`src/rtl/regfile_reader.sv`:
```
// rtl/regfile_reader.sv - burst read sequencer for regfile, valid/ready word stream out
// Optional abort port enabled by defining REGFILE_READER_ABORT_EN.
module regfile_reader #(
   parameter int size  = 16,
   parameter int width = 8,
   localparam int AW   = $clog2(size),
   localparam int CW   = $clog2(size + 1)
) (
   input  logic             clock,
   input  logic             reset,
   input  logic             start,
   input  logic [AW-1:0]    first_idx,
   input  logic [CW-1:0]    count,
`ifdef REGFILE_READER_ABORT_EN
   input  logic             abort,
`endif
   output logic [AW-1:0]    rf_readSel,
   input  logic [width-1:0] rf_outdata,
   output logic             out_valid,
   input  logic             out_ready,
   output logic [width-1:0] out_data,
   output logic [AW-1:0]    out_idx,
   output logic             busy,
   output logic             done
);

   typedef enum logic [1:0] {IDLE, FETCH, HOLD} state_t;

   state_t           state_q, state_d;
   logic [AW-1:0]    ptr_q, ptr_d;
   logic [CW-1:0]    rem_q, rem_d;
   logic             out_valid_q, out_valid_d;
   logic [width-1:0] out_data_q, out_data_d;
   logic [AW-1:0]    out_idx_q, out_idx_d;
   logic             busy_q, busy_d;
   logic             done_q, done_d;

   logic             load;
   logic [AW-1:0]    first_mod;
   logic [CW-1:0]    count_clamp;
   logic [AW-1:0]    ptr_next;

   // first_idx < 2*size always holds, so a single subtraction reduces it
   always_comb begin
      if ({1'b0, first_idx} >= (AW+1)'(size)) first_mod = first_idx - AW'(size);
      else                                    first_mod = first_idx;
      count_clamp = (count > CW'(size)) ? CW'(size) : count;
      ptr_next    = (ptr_q == AW'(size - 1)) ? '0 : ptr_q + AW'(1);
   end

   always_comb begin
      state_d     = state_q;
      ptr_d       = ptr_q;
      rem_d       = rem_q;
      out_valid_d = out_valid_q;
      out_data_d  = out_data_q;
      out_idx_d   = out_idx_q;
      busy_d      = busy_q;
      done_d      = 1'b0;
      load        = 1'b0;

      case (state_q)
         IDLE: begin
            if (start) begin
               if (count != '0) begin
                  ptr_d   = first_mod;
                  rem_d   = count_clamp;
                  busy_d  = 1'b1;
                  state_d = FETCH;
               end else begin
                  done_d = 1'b1;
               end
            end
         end
         FETCH: begin
            load    = 1'b1;
            state_d = HOLD;
         end
         HOLD: begin
            if (out_ready) begin
               if (rem_q != '0) begin
                  load = 1'b1;
               end else begin
                  out_valid_d = 1'b0;
                  busy_d      = 1'b0;
                  done_d      = 1'b1;
                  state_d     = IDLE;
               end
            end
         end
         default: state_d = IDLE;
      endcase

      if (load) begin
         out_data_d  = rf_outdata;
         out_idx_d   = ptr_q;
         out_valid_d = 1'b1;
         ptr_d       = ptr_next;
         rem_d       = rem_q - CW'(1);
      end

`ifdef REGFILE_READER_ABORT_EN
      // abort beats a same-cycle handshake; that word is dropped
      if (busy_q && abort) begin
         out_valid_d = 1'b0;
         busy_d      = 1'b0;
         rem_d       = '0;
         done_d      = 1'b0;
         state_d     = IDLE;
      end
`endif
   end

   always_ff @(posedge clock) begin
      if (!reset) begin
         state_q     <= IDLE;
         ptr_q       <= '0;
         rem_q       <= '0;
         out_valid_q <= 1'b0;
         out_data_q  <= '0;
         out_idx_q   <= '0;
         busy_q      <= 1'b0;
         done_q      <= 1'b0;
      end else begin
         state_q     <= state_d;
         ptr_q       <= ptr_d;
         rem_q       <= rem_d;
         out_valid_q <= out_valid_d;
         out_data_q  <= out_data_d;
         out_idx_q   <= out_idx_d;
         busy_q      <= busy_d;
         done_q      <= done_d;
      end
   end

   assign rf_readSel = ptr_q;
   assign out_valid  = out_valid_q;
   assign out_data   = out_data_q;
   assign out_idx    = out_idx_q;
   assign busy       = busy_q;
   assign done       = done_q;

endmodule

```
`config.mk`:
```
export PLATFORM = asap7
export DESIGN_NAME = regfile_reader
export DESIGN_NICKNAME = d
export VERILOG_FILES = /design/src/rtl/regfile_reader.sv
export SDC_FILE = /design/constraint.sdc
export NUM_CORES = 1
export LEC_CHECK = 0
export BUFFER_PORTS_ARGS = -buffer_cell BUFx2_ASAP7_75t_R
export CAP_MARGIN = 10
export CORE_ASPECT_RATIO = 0.7
export CORE_UTILIZATION = 47
export CORNER = TC
export DETAILED_ROUTE_END_ITERATION = 12
export PLACE_DENSITY = 0.73
export SLEW_MARGIN = 20
export SYNTH_ARGS = -nofsm -noshare
export SYNTH_HDL_FRONTEND = slang
export SYNTH_SLANG_ARGS = --single-unit
```
`constraint.sdc`:
```
# times in ps, capacitances in fF
create_clock -name clock -period 260 [get_ports clock]
set_input_delay 39 -clock clock [delete_from_list [all_inputs] [get_ports clock]]
set_output_delay 39 -clock clock [all_outputs]
set_load 5 [all_outputs]
```
---- Yosys cells after proc, flatten, opt, wreduce, memory -nomap -nowiden ----
Cells that the tools add are included.
word-level totals
  register bits ........................... 26
  input bits .............................. 21
  output and inout bits ................... 19
  word-level logic and storage cells ...... 62
operators by class
  add/sub/neg operators ................... 2
  magnitude comparators ................... 1
  equality and inequality tests ........... 8
  mux-type cells .......................... 30
  reductions and logical operators ........ 13
operators by type and width
  kind                 number
  $mux 5               5
  $mux 4               5
  $mux 1               12
  $reduce_bool 2->1    6
  $ne 2x2->1 const B   5
  $reduce_bool 5->1    2
  $mux 2               4
  $pmux 1 s2           3
  $pmux 2 s3           1
  $reduce_and 3->1     2
  $gt 5x5->1 const B   1
  $reduce_and 5->1     1
  $sub 5x1->5 const B  1
  $add 4x1->4 const B  1
  $eq 4x4->1 const B   1
  $reduce_and 4->1     1
  $eq 2x1->1 const B   1
  $eq 2x2->1 const B   1
  $logic_not 2->1      1

---- Longest topological paths before layout ----
Gate-level depths: netlist of run 1.
  depth in word-level cells ............... 6
  gate-level depth with buffers ........... 6
  gate-level depth less buffers ........... 5

---- Worst setup path before layout of run 1 ----
No wires, ideal clock.
  path type ............................... register to register
  start ................................... reg rem_q[2]
  end ..................................... reg out_data_q[0], in the netlist out_data[0]
  setup time .............................. 20.2 ps
  data arrival time ....................... 249.3 ps
  data required time ...................... 239.8 ps
  path slack .............................. -9.5 ps
  cell stages (with the launch flop) ...... 7
  path buffers ............................ 2
  period minus slack after synthesis ...... 269.5 ps
  path through ............................ DFFHQNx1 -> AND5x1 -> OR4x1 -> BUFx6f -> NAND2x2 -> BUFx3 -> OA211x2
between the ends
  longest elaborated chain between the ends .. 4
ends and longest elaborated chain
  item                      line  source
  start: declaration        31    logic [CW-1:0] rem_q, rem_d;
  start signal: assignment  127   rem_q <= rem_d;
  $reduce_bool 5->1         81    if (rem_q != '0) begin
  $mux 1                    81
  $mux 1                    80    if (out_ready) begin
  $pmux 1 s2                62    case (state_q)
  end signal: assignment    129   out_data_q <= out_data_d;
  end: declaration          33    logic [width-1:0] out_data_q, out_data_d;
No other way between the ends.
A chain may end at the register's enable or synchronous reset.

---- Worst setup path after layout of run 1 ----
  start ................................... reg rem_q[2]
  end ..................................... reg rem_q[0]
between the ends
  longest elaborated chain between the ends .. 6
  elaborated cells on any way between the ends .. 9
  those cells by class .................... mux (4); reduce/logical (5)
ends and longest elaborated chain
  item                                line
  $reduce_bool 5->1 *                 81
  $mux 1 *                            81
  $mux 1 *                            80
  $pmux 1 s2 *                        62
  $reduce_bool 2->1 (no source line)  --
  $reduce_and 3->1 (no source line)   --
Mark *: on every way between the ends. The rest lies on a longest branch, timed or not.

==> run_results.csv, run 1 <==
group,metric,value,unit
status,status,"finished with violations",
status,violations,"setup timing",
critical_path,critPathSlowestCell,"DFFHQNx1",
critical_path,critPathLaunchType,"register",
timing,fin_crit_sh,100.9,%
routing,dr.pass1.iters,2,
routing,totalWireLength,369,µm
grt,grt_pass1_vias,1459,
routing,wl_m2,145,µm
grt,grt_remaining_overflow,0,
layout,fillers,213,
floorplan,core_area,37.95,µm²
place,gp_congestion,0.5233,
critical_path,critPathKind,"reg2reg",
routing,drtIter0Drc,53,
floorplan,io-pin-count,40,
timing,rsz0062_at_grt,"yes",
logic_synthesis,synth.top_cell.area_share,41.47,%
critical_path,cp_max_fo,6,
routing,vias,1468,
timing,worstMarginPinSlew,82.29,ps
layout,area_growth,32.30,%
layout,most-common-layout-cells,"BUFx2, INVx1, DFFHQNx1",
floorplan,start_util,48.17,%
logic_synthesis,yosysSeqAreaShare,41.47,%
floorplan,die-height,7.218,µm
routing,viasPerCell,6.142,
logic_synthesis,ys.flop_type,"DFFHQNx1",
routing,drc,0,
pwr,p_per_area,12410,nW/µm²
grt,grt_max_degree,27,
layout,finalNetCount,224,
logic_synthesis,avgSynthCellArea,0.1279,µm²
clock_network,insertion_delay,50,ps
timing,skew,4.597,ps
layout,drive_gt1_share,51.24,%
routing,dr_wl_m4,41,µm
floorplan,die_area,68.24,µm²
clock_network,ctsResizeCount,0,
layout,final_common_cell,"BUFx2",
timing,slew_violations,0,
logic_synthesis,syn-cell-area,18.28,µm²
grt,grt_pass1_wl,629,µm
place,io_buffers,39,
timing,holdWs,21.37,ps
critical_path,end_kind,"register",
timing,finalHoldViolations,0,
timing,relSlewSlack,74.29,%
layout,insertedDiodeCount,0,
pwr,finalPower,0.3001,mW
clock_network,root_buffer,"BUFx2",
floorplan,die_w,9.454,µm
critical_path,cp_data_arrival_time,304,ps
logic_synthesis,ys.warnings.count,1,
clock_network,cts_tree,"done",
floorplan,fp-row-count,19,
timing,setup_viol,2,
clock_network,cts.reportedPaths.clkPinSlew,42,ps
routing,dr_wl_m3,163,µm
layout,post-route-util,63.73,%
routing,wl_per_cell,1.544,µm
logic_synthesis,synth.distinct_cells,28,
clock_network,h-tree-depth,1,
timing,setup_ws,-2.450,ps
logic_synthesis,synthCells,143,
clock_network,clk_path_buf_depth,2,
critical_path,cp.required,301,ps
routing,ant_nets,0,
timing,period_needed,262.4,ps
logic_synthesis,synth_fp_nets,164,
place,hpwl,290.9,µm
pwr,power.leakage,22.65,nW
place,postPlaceCellArea,23.47,µm²
timing,max_freq,3810,MHz
critical_path,slowest_delay,64,ps
critical_path,path_cells,"AND5x2 -> OR4x1 -> BUFx6f -> AND3x4 -> NAND2x1 -> AND4x1",
clock_network,cts_sinks,26,
logic_synthesis,postSynth.asyncResetShare,0,%
critical_path,cp_num_buf_inv,1,
grt,grtUsageTotal,7.106,%
layout,fin_area,24.19,µm²
hold_path,hold_path_class,"in2reg",
logic_synthesis,synth_area_leaders,"DFFHQNx1, OA211x2, OA21x2",
critical_path,crit_family,"simple AND/OR/NAND/NOR gates",
clock_network,hold_buffers,0,
run,drv_cap,0,
place,pre_cts_slack,-4.410,ps
pwr,vdd_drop_max,3.788,mV
logic_synthesis,ys_ff_latch,26,
logic_synthesis,yosysTopAreaCell,"DFFHQNx1",
clock_network,cts_inserted_buffers,3,
worst reg2reg max path, delay by kind of cell (launching register included):
family	cells	stage delay, ps
buffers and inverters	1	29
AND/OR/NAND/NOR	5	161
flip-flops	1	64
stage by stage:
step,cells,setup TNS [ps]
after floorplan,143,0
after global placement,231,-5.463
after detailed placement,231,-13.33
after CTS,236,-4.635
after global routing,239,-24.44
final,239,-3.410
per-layer routing:
layer / part of all wire, % / GRT usage [%]
M7: 0 / 0
M6: 0 / 0
M5: 5.1 / 1.907
M4: 11 / 3.396
M3: 44 / 13.50
M2: 39 / 15.99
final timing paths:
path | slack [ps] | start | to | depth (start not counted)
setup / recovery | -2 | rem_q[2]$_SDFFE_PN0P_ | rem_q[0]$_SDFFE_PN0P_ | 6
hold / removal | 21 | count[0] | rem_q[0]$_SDFFE_PN0P_ | 3
setup reg to reg | -2 | rem_q[2]$_SDFFE_PN0P_ | rem_q[0]$_SDFFE_PN0P_ | 6
hold reg to reg | 71 | state_q[0]$_SDFFE_PN0P_ | done$_SDFF_PN0_ | 2
flip-flops by register name, summed over array words and instances, names as in the netlist:
register    cells
busy            1
done            1
out_data        8
out_idx         4
out_valid       1
rem_q           5
rf_readSel      4
state_q         2
cell type report:
cell class	count	area, µm²	share of cell area [%]
Clock buffer	3	0.2187	0.9042
Inverter	26	1.137	4.702
Multi-Input combinational cell	85	9.200	38.03
Sequential cell	26	7.582	31.34
Tap cell	38	1.108	4.581
Timing Repair Buffer	61	4.943	20.43
power breakdown:
part | internal [mW] | total (mW) | switching [mW]
sequential | 0.136 | 0.143 | 0.00673
combinational | 0.0553 | 0.111 | 0.0560
clock | 0.0122 | 0.0461 | 0.0340
total | 0.203 | 0.300 | 0.0967
cells by family (layout without fill, tap and decap cells):
kind of cell           Yosys count  in the layout  synth area share [%]
flip-flops                      26             26                 41.47
AO/OA/AOI/OAI                   54             54                 31.50
XOR/XNOR                         1              1                0.8772
AND/OR/NAND/NOR                 30             30                 16.99
buffers and inverters           32             90                 9.171
Yosys cell counts (2+ instances only):
library cell / instances
DFFHQNx1: 26
INVx1: 26
AO21x1: 15
OA211x2: 15
OA21x2: 13
AND2x2: 5
AND3x1: 5
AOI21x1: 5
AO32x1: 3
BUFx2: 3
NAND2x1: 3
NOR2x1: 3
OR3x1: 3
AND4x1: 2
BUFx3: 2
NAND3x1: 2
timing repair:
item,CTS,global route
setup buffers,2,3
pin swaps,3,7
setup endpoints to repair,10,17
endpoints found under the hold margin,0,0
(Power assumes the default switching activity.)
==> inputs of run 2 (changes only) <==
--- a/config.mk
+++ b/config.mk
@@ -8,10 +8,13 @@
 export BUFFER_PORTS_ARGS = -buffer_cell BUFx2_ASAP7_75t_R
 export CAP_MARGIN = 10
 export CORE_ASPECT_RATIO = 0.7
-export CORE_UTILIZATION = 47
+export CORE_MARGIN = 2.5
+export CORE_UTILIZATION = 49
 export CORNER = TC
+export CTS_BUF_LIST = BUFx4_ASAP7_75t_R
 export DETAILED_ROUTE_END_ITERATION = 12
-export PLACE_DENSITY = 0.73
+export PLACE_DENSITY = 0.76
+export REMOVE_ABC_BUFFERS = 1
 export SLEW_MARGIN = 20
 export SYNTH_ARGS = -nofsm -noshare
 export SYNTH_HDL_FRONTEND = slang
==> run_results.csv, run 2 (synthesis gave the netlist of run 1 again) <==
group,metric,value,unit
floorplan,start_util,51.99,%
status,status,"finished with violations",
critical_path,end_kind,"register",
grt,grt_pass1_vias,1423,
clock_network,clk_path_buf_depth,2,
timing,holdWs,20.59,ps
layout,multiInputGateArea,9.025,µm²
routing,dr.pass1.iters,2,
pwr,vdd_drop_max,3.303,mV
place,gp_congestion,0.5031,
timing,relSlewSlack,74.01,%
routing,viasPerCell,6.282,
clock_network,root_buffer,"BUFx4",
critical_path,cp_data_arrival_time,319,ps
routing,vias,1495,
floorplan,die_area,124.4,µm²
layout,finalNetCount,224,
floorplan,fp-row-count,18,
routing,dr_wl_m4,46,µm
clock_network,h-tree-depth,1,
timing,setup_viol,3,
floorplan,core_area,35.17,µm²
critical_path,cp_max_fo,8,
layout,final_common_cell,"BUFx2",
layout,fillers,183,
layout,largest_register_ffs,8,
clock_network,cts.reportedPaths.clkPinSlew,28,ps
timing,worstMarginPinSlew,83.18,ps
clock_network,cts_tree,"done",
timing,finalHoldViolations,0,
layout,seq_area,7.582,µm²
timing,slew_violations,0,
timing,setup_ws,-3.735,ps
routing,wl_m2,174,µm
timing,max_freq,3792,MHz
critical_path,cp.required,315,ps
pwr,power.leakage,22.61,nW
clock_network,hold_buffers,0,
routing,dr_wl_m3,206,µm
routing,totalWireLength,446,µm
floorplan,die-height,10.11,µm
layout,drive_gt1_share,50.99,%
place,hpwl,357.2,µm
hold_path,hold_path_class,"in2reg",
floorplan,die_w,12.30,µm
place,io_buffers,39,
clock_network,ctsResizeCount,0,
critical_path,critPathLaunchType,"register",
grt,grt_max_degree,27,
clock_network,cts_sinks,26,
pwr,finalPower,0.3160,mW
status,violations,"setup timing",
floorplan,io-pin-count,40,
timing,period_needed,263.7,ps
pwr,p_per_area,13100,nW/µm²
critical_path,critPathKind,"reg2reg",
routing,ant_nets,0,
clock_network,insertion_delay,55,ps
run,drv_cap,0,
timing,rsz0062_at_grt,"yes",
clock_network,cts_inserted_buffers,3,
grt,grt_remaining_overflow,0,
layout,most-common-layout-cells,"BUFx2, INVx1, DFFHQNx1",
grt,grtUsageTotal,4.376,%
timing,skew,3.036,ps
routing,drtIter0Drc,54,
layout,area_growth,31.90,%
routing,wl_per_cell,1.874,µm
routing,drc,0,
grt,grt_pass1_wl,703,µm
timing,fin_crit_sh,101.4,%
layout,insertedDiodeCount,0,
run 2: cell type report:
class	instances	share of cell area (%)
tap	36	4.353
timing repair buffer	61	20.50
clock buffer	3	1.270
multi-input combinational	85	37.42
sequential	26	31.44
clock inverter	1	0.3023
inverter	26	4.716
run 2: repair_timing:
item | in CTS | in global routing
endpoints found under the setup margin | 1 | 6
setup buffers | 2 | 4
hold endpoints to repair | 0 | 0
gates cloned | 0 | 0
pin swaps | 2 | 5
run 2: worst max-delay path: stages, from the launching register on:
cell and delay [ps]:
DFFHQNx1 60, AND5x1 34, OR4x1 54, BUFx6f 30
AND2x4 23, OR3x1 26, OA211x2 35
run 2: final timing paths:
| kind | startpoint | endpoint | slack, ps | cells after the start |
|---|---|---|---|---|
| worst min register to register | state_q[0]$_SDFFE_PN0P_ | done$_SDFF_PN0_ | 61 | 1 |
| worst max-delay path | rem_q[1]$_SDFFE_PN0P_ | rf_readSel[3]$_SDFFE_PN0P_ | -4 | 6 |
| worst min-delay path | count[0] | rem_q[0]$_SDFFE_PN0P_ | 21 | 3 |
| worst max register to register | rem_q[1]$_SDFFE_PN0P_ | rf_readSel[3]$_SDFFE_PN0P_ | -4 | 6 |
run 2: metrics by stage:
step	utilization [%]	instance area (µm²)	setup slack [ps]	setup TNS [ps]	cells
4_1_cts	67.83	23.85	0.6882	0	235
5_1_grt	68.57	24.12	-7.306	-20.29	238
3_3_place_gp	66.25	23.30	3.820	0	229
3_5_place_dp	66.25	23.30	-0.9424	-0.9424	229
6_report	68.57	24.12	-3.735	-6.600	238
2_1_floorplan	-	17.74	-63.91	-1014	137
run 2: where the power goes:
group          switching [mW]  total (mW)  internal (mW)
logic                  0.0571       0.113         0.0559
registers             0.00650       0.143          0.136
clock network          0.0375      0.0603         0.0227
run 2: per-layer routing:
layer / vias up / part of all wire [%] / GRT usage [%]
M1: 615 / - / -
M2: 762 / 39 / 9.408
M3: 93 / 46 / 8.358
M4: 25 / 10 / 2.026
M5: 0 / 4.3 / 1.514
M6: 0 / 0 / 0
M7: - / 0 / 0
==> inputs of run 3 (changes only) <==
--- a/config.mk
+++ b/config.mk
@@ -9,11 +9,11 @@
 export CAP_MARGIN = 10
 export CORE_ASPECT_RATIO = 0.7
 export CORE_MARGIN = 2.5
-export CORE_UTILIZATION = 49
+export CORE_UTILIZATION = 40
 export CORNER = TC
 export CTS_BUF_LIST = BUFx4_ASAP7_75t_R
 export DETAILED_ROUTE_END_ITERATION = 12
-export PLACE_DENSITY = 0.76
+export PLACE_DENSITY = 0.64
 export REMOVE_ABC_BUFFERS = 1
 export SLEW_MARGIN = 20
 export SYNTH_ARGS = -nofsm -noshare
==> run_results.csv, run 3 (synthesis gave the netlist of run 1 again) <==
group,metric,value,unit
floorplan,core_area,43.16,µm²
hold_path,worstHoldEndpoint,"state_q[1]$_SDFFE_PN0P_",
timing,slew_violations,0,
layout,drive_gt1_share,50.50,%
timing,skew,3.404,ps
timing,period_needed,258.9,ps
critical_path,cp_data_arrival_time,315,ps
timing,setup_viol,0,
place,gp_congestion,0.4718,
clock_network,cts_sinks,26,
pwr,p_per_area,13060,nW/µm²
floorplan,start_util,42.36,%
timing,relSlewSlack,74.13,%
routing,dr.pass1.iters,4,
hold_path,whs_path_depth,3,
place,pre_cts_slack,-2.016,ps
floorplan,io-pin-count,40,
layout,area_growth,30.94,%
routing,drc,0,
timing,finalHoldViolations,0,
grt,top_usage_layer,"M2",
clock_network,hold_buffers,0,
routing,ant_nets,0,
layout,finalNetCount,222,
grt,grt_pass1_vias,1382,
grt,grtUsagem4,1.622,%
hold_path,hold_path_class,"in2reg",
critical_path,cp_num_buf_inv,1,
timing,worstMarginPinSlew,82.77,ps
critical_path,critPathLaunchType,"register",
critical_path,cp_max_fo,7,
grt,use_m3,7.532,%
grt,grt_max_degree,27,
critical_path,r2r_setup_slack,1,ps
clock_network,root_buffer,"BUFx4",
critical_path,timing.rr.end,"rf_readSel[3]$_SDFFE_PN0P_",
grt,grt_remaining_overflow,0,
timing,max_freq,3862,MHz
layout,final_common_cell,"BUFx2",
floorplan,die_w,13.08,µm
critical_path,critPathSlowestCell,"DFFHQNx1",
floorplan,die_area,139.4,µm²
routing,wl_per_cell,1.900,µm
layout,largest_register_ffs,8,
critical_path,path_cells,"AND5x1 -> OR4x1 -> BUFx6f -> AND2x4 -> OR3x1 -> OA211x2",
floorplan,die-height,10.66,µm
layout,insertedDiodeCount,0,
routing,viasPerCell,6.304,
routing,vias,1513,
critical_path,cp.required,316,ps
critical_path,slowest_delay,57,ps
critical_path,worst_r2r_path_depth,6,
pwr,finalPower,0.3128,mW
layout,post-route-util,55.47,%
clock_network,clk_path_buf_depth,2,
hold_path,min_from,"out_ready",
layout,most-common-layout-cells,"BUFx2, INVx1, DFFHQNx1",
critical_path,timing.rr.start,"rem_q[3]$_SDFFE_PN0P_",
clock_network,cts_inserted_buffers,3,
timing,rsz0062_at_grt,"yes",
routing,drtIter0Drc,40,
clock_network,cts_tree,"done",
place,io_buffers,39,
timing,holdWs,21.79,ps
clock_network,cts.reportedPaths.clkPinSlew,29,ps
grt,m2_usage,8.047,%
critical_path,cp-startpoint,"rem_q[3]$_SDFFE_PN0P_",
critical_path,crit_family,"simple AND/OR/NAND/NOR gates",
routing,totalWireLength,456,µm
clock_network,h-tree-depth,1,
floorplan,fp-row-count,20,
clock_network,insertion_delay,55,ps
critical_path,end_kind,"register",
timing,setup_ws,1.051,ps
run,drv_cap,0,
timing,fin_crit_sh,99.60,%
critical_path,critPathKind,"reg2reg",
grt,grtUsageTotal,3.814,%
pwr,power.leakage,22.13,nW
place,hpwl,367.2,µm
pwr,vdd_drop_max,3.759,mV
status,status,"completed",
grt,grt_pass1_wl,682,µm
==> run 3: stage by stage <==
step           instances  area, µm²  TNS (ps)
2_1_floorplan        137      17.74     -1014
3_3_place_gp         234      23.39         0
3_5_place_dp         234      23.39    -2.363
4_1_cts              240      23.94         0
5_1_grt              240      23.94    -8.051
6_report             240      23.94         0
==> run 3: worst min-delay path, stage by stage <==
cell      delay [ps]
BUFx2             17
AOI211x1          14
OA21x2            23
==> run 3: power by group <==
group	internal, mW	total (mW)	switching (mW)
Combinational	0.0536	0.110	0.0561
Sequential	0.136	0.143	0.00657
Clock	0.0228	0.0602	0.0375
Total	0.213	0.313	0.100
==> run 3: worst max path at each step <==
stage	slack [ps]	depth (start not counted)	end
final	1	6	rf_readSel[3]$_SDFFE_PN0P_
after CTS	1	6	rf_readSel[3]$_SDFFE_PN0P_
after global routing	-5	6	rf_readSel[3]$_SDFFE_PN0P_
after floorplan	-64	5	rem_q[1]$_SDFFE_PN0P_
after detailed placement	-2	6	rem_q[0]$_SDFFE_PN0P_
after global placement	3	6	rf_readSel[3]$_SDFFE_PN0P_
==> run 3: final cells by class <==
type | instances | area [µm²]
Clock buffer | 3 | 0.3062
Clock inverter | 1 | 0.07290
Fill cell | 232 | 19.22
Inverter | 26 | 1.137
Multi-Input combinational cell | 85 | 9.025
Sequential cell | 26 | 7.582
Tap cell | 40 | 1.166
Timing Repair Buffer | 59 | 4.651
==> run 3: what timing repair did <==
action	4_1_cts	5_1_grt
endpoints found under the hold margin	0	0
setup endpoints to repair	1	11
gates resized for setup	0	0
setup buffers	2	1
gates cloned	0	0
pin swaps	1	1
==> run 3: routing by layer <==
layer  wire (µm)  vias up  part of all wire (%)
M1             -      611                     -
M2           171      766                    38
M3           203      113                    45
M4            52       23                    11
M5            29        0                   6.4
M6             0        0                     0
M7             0        -                     0
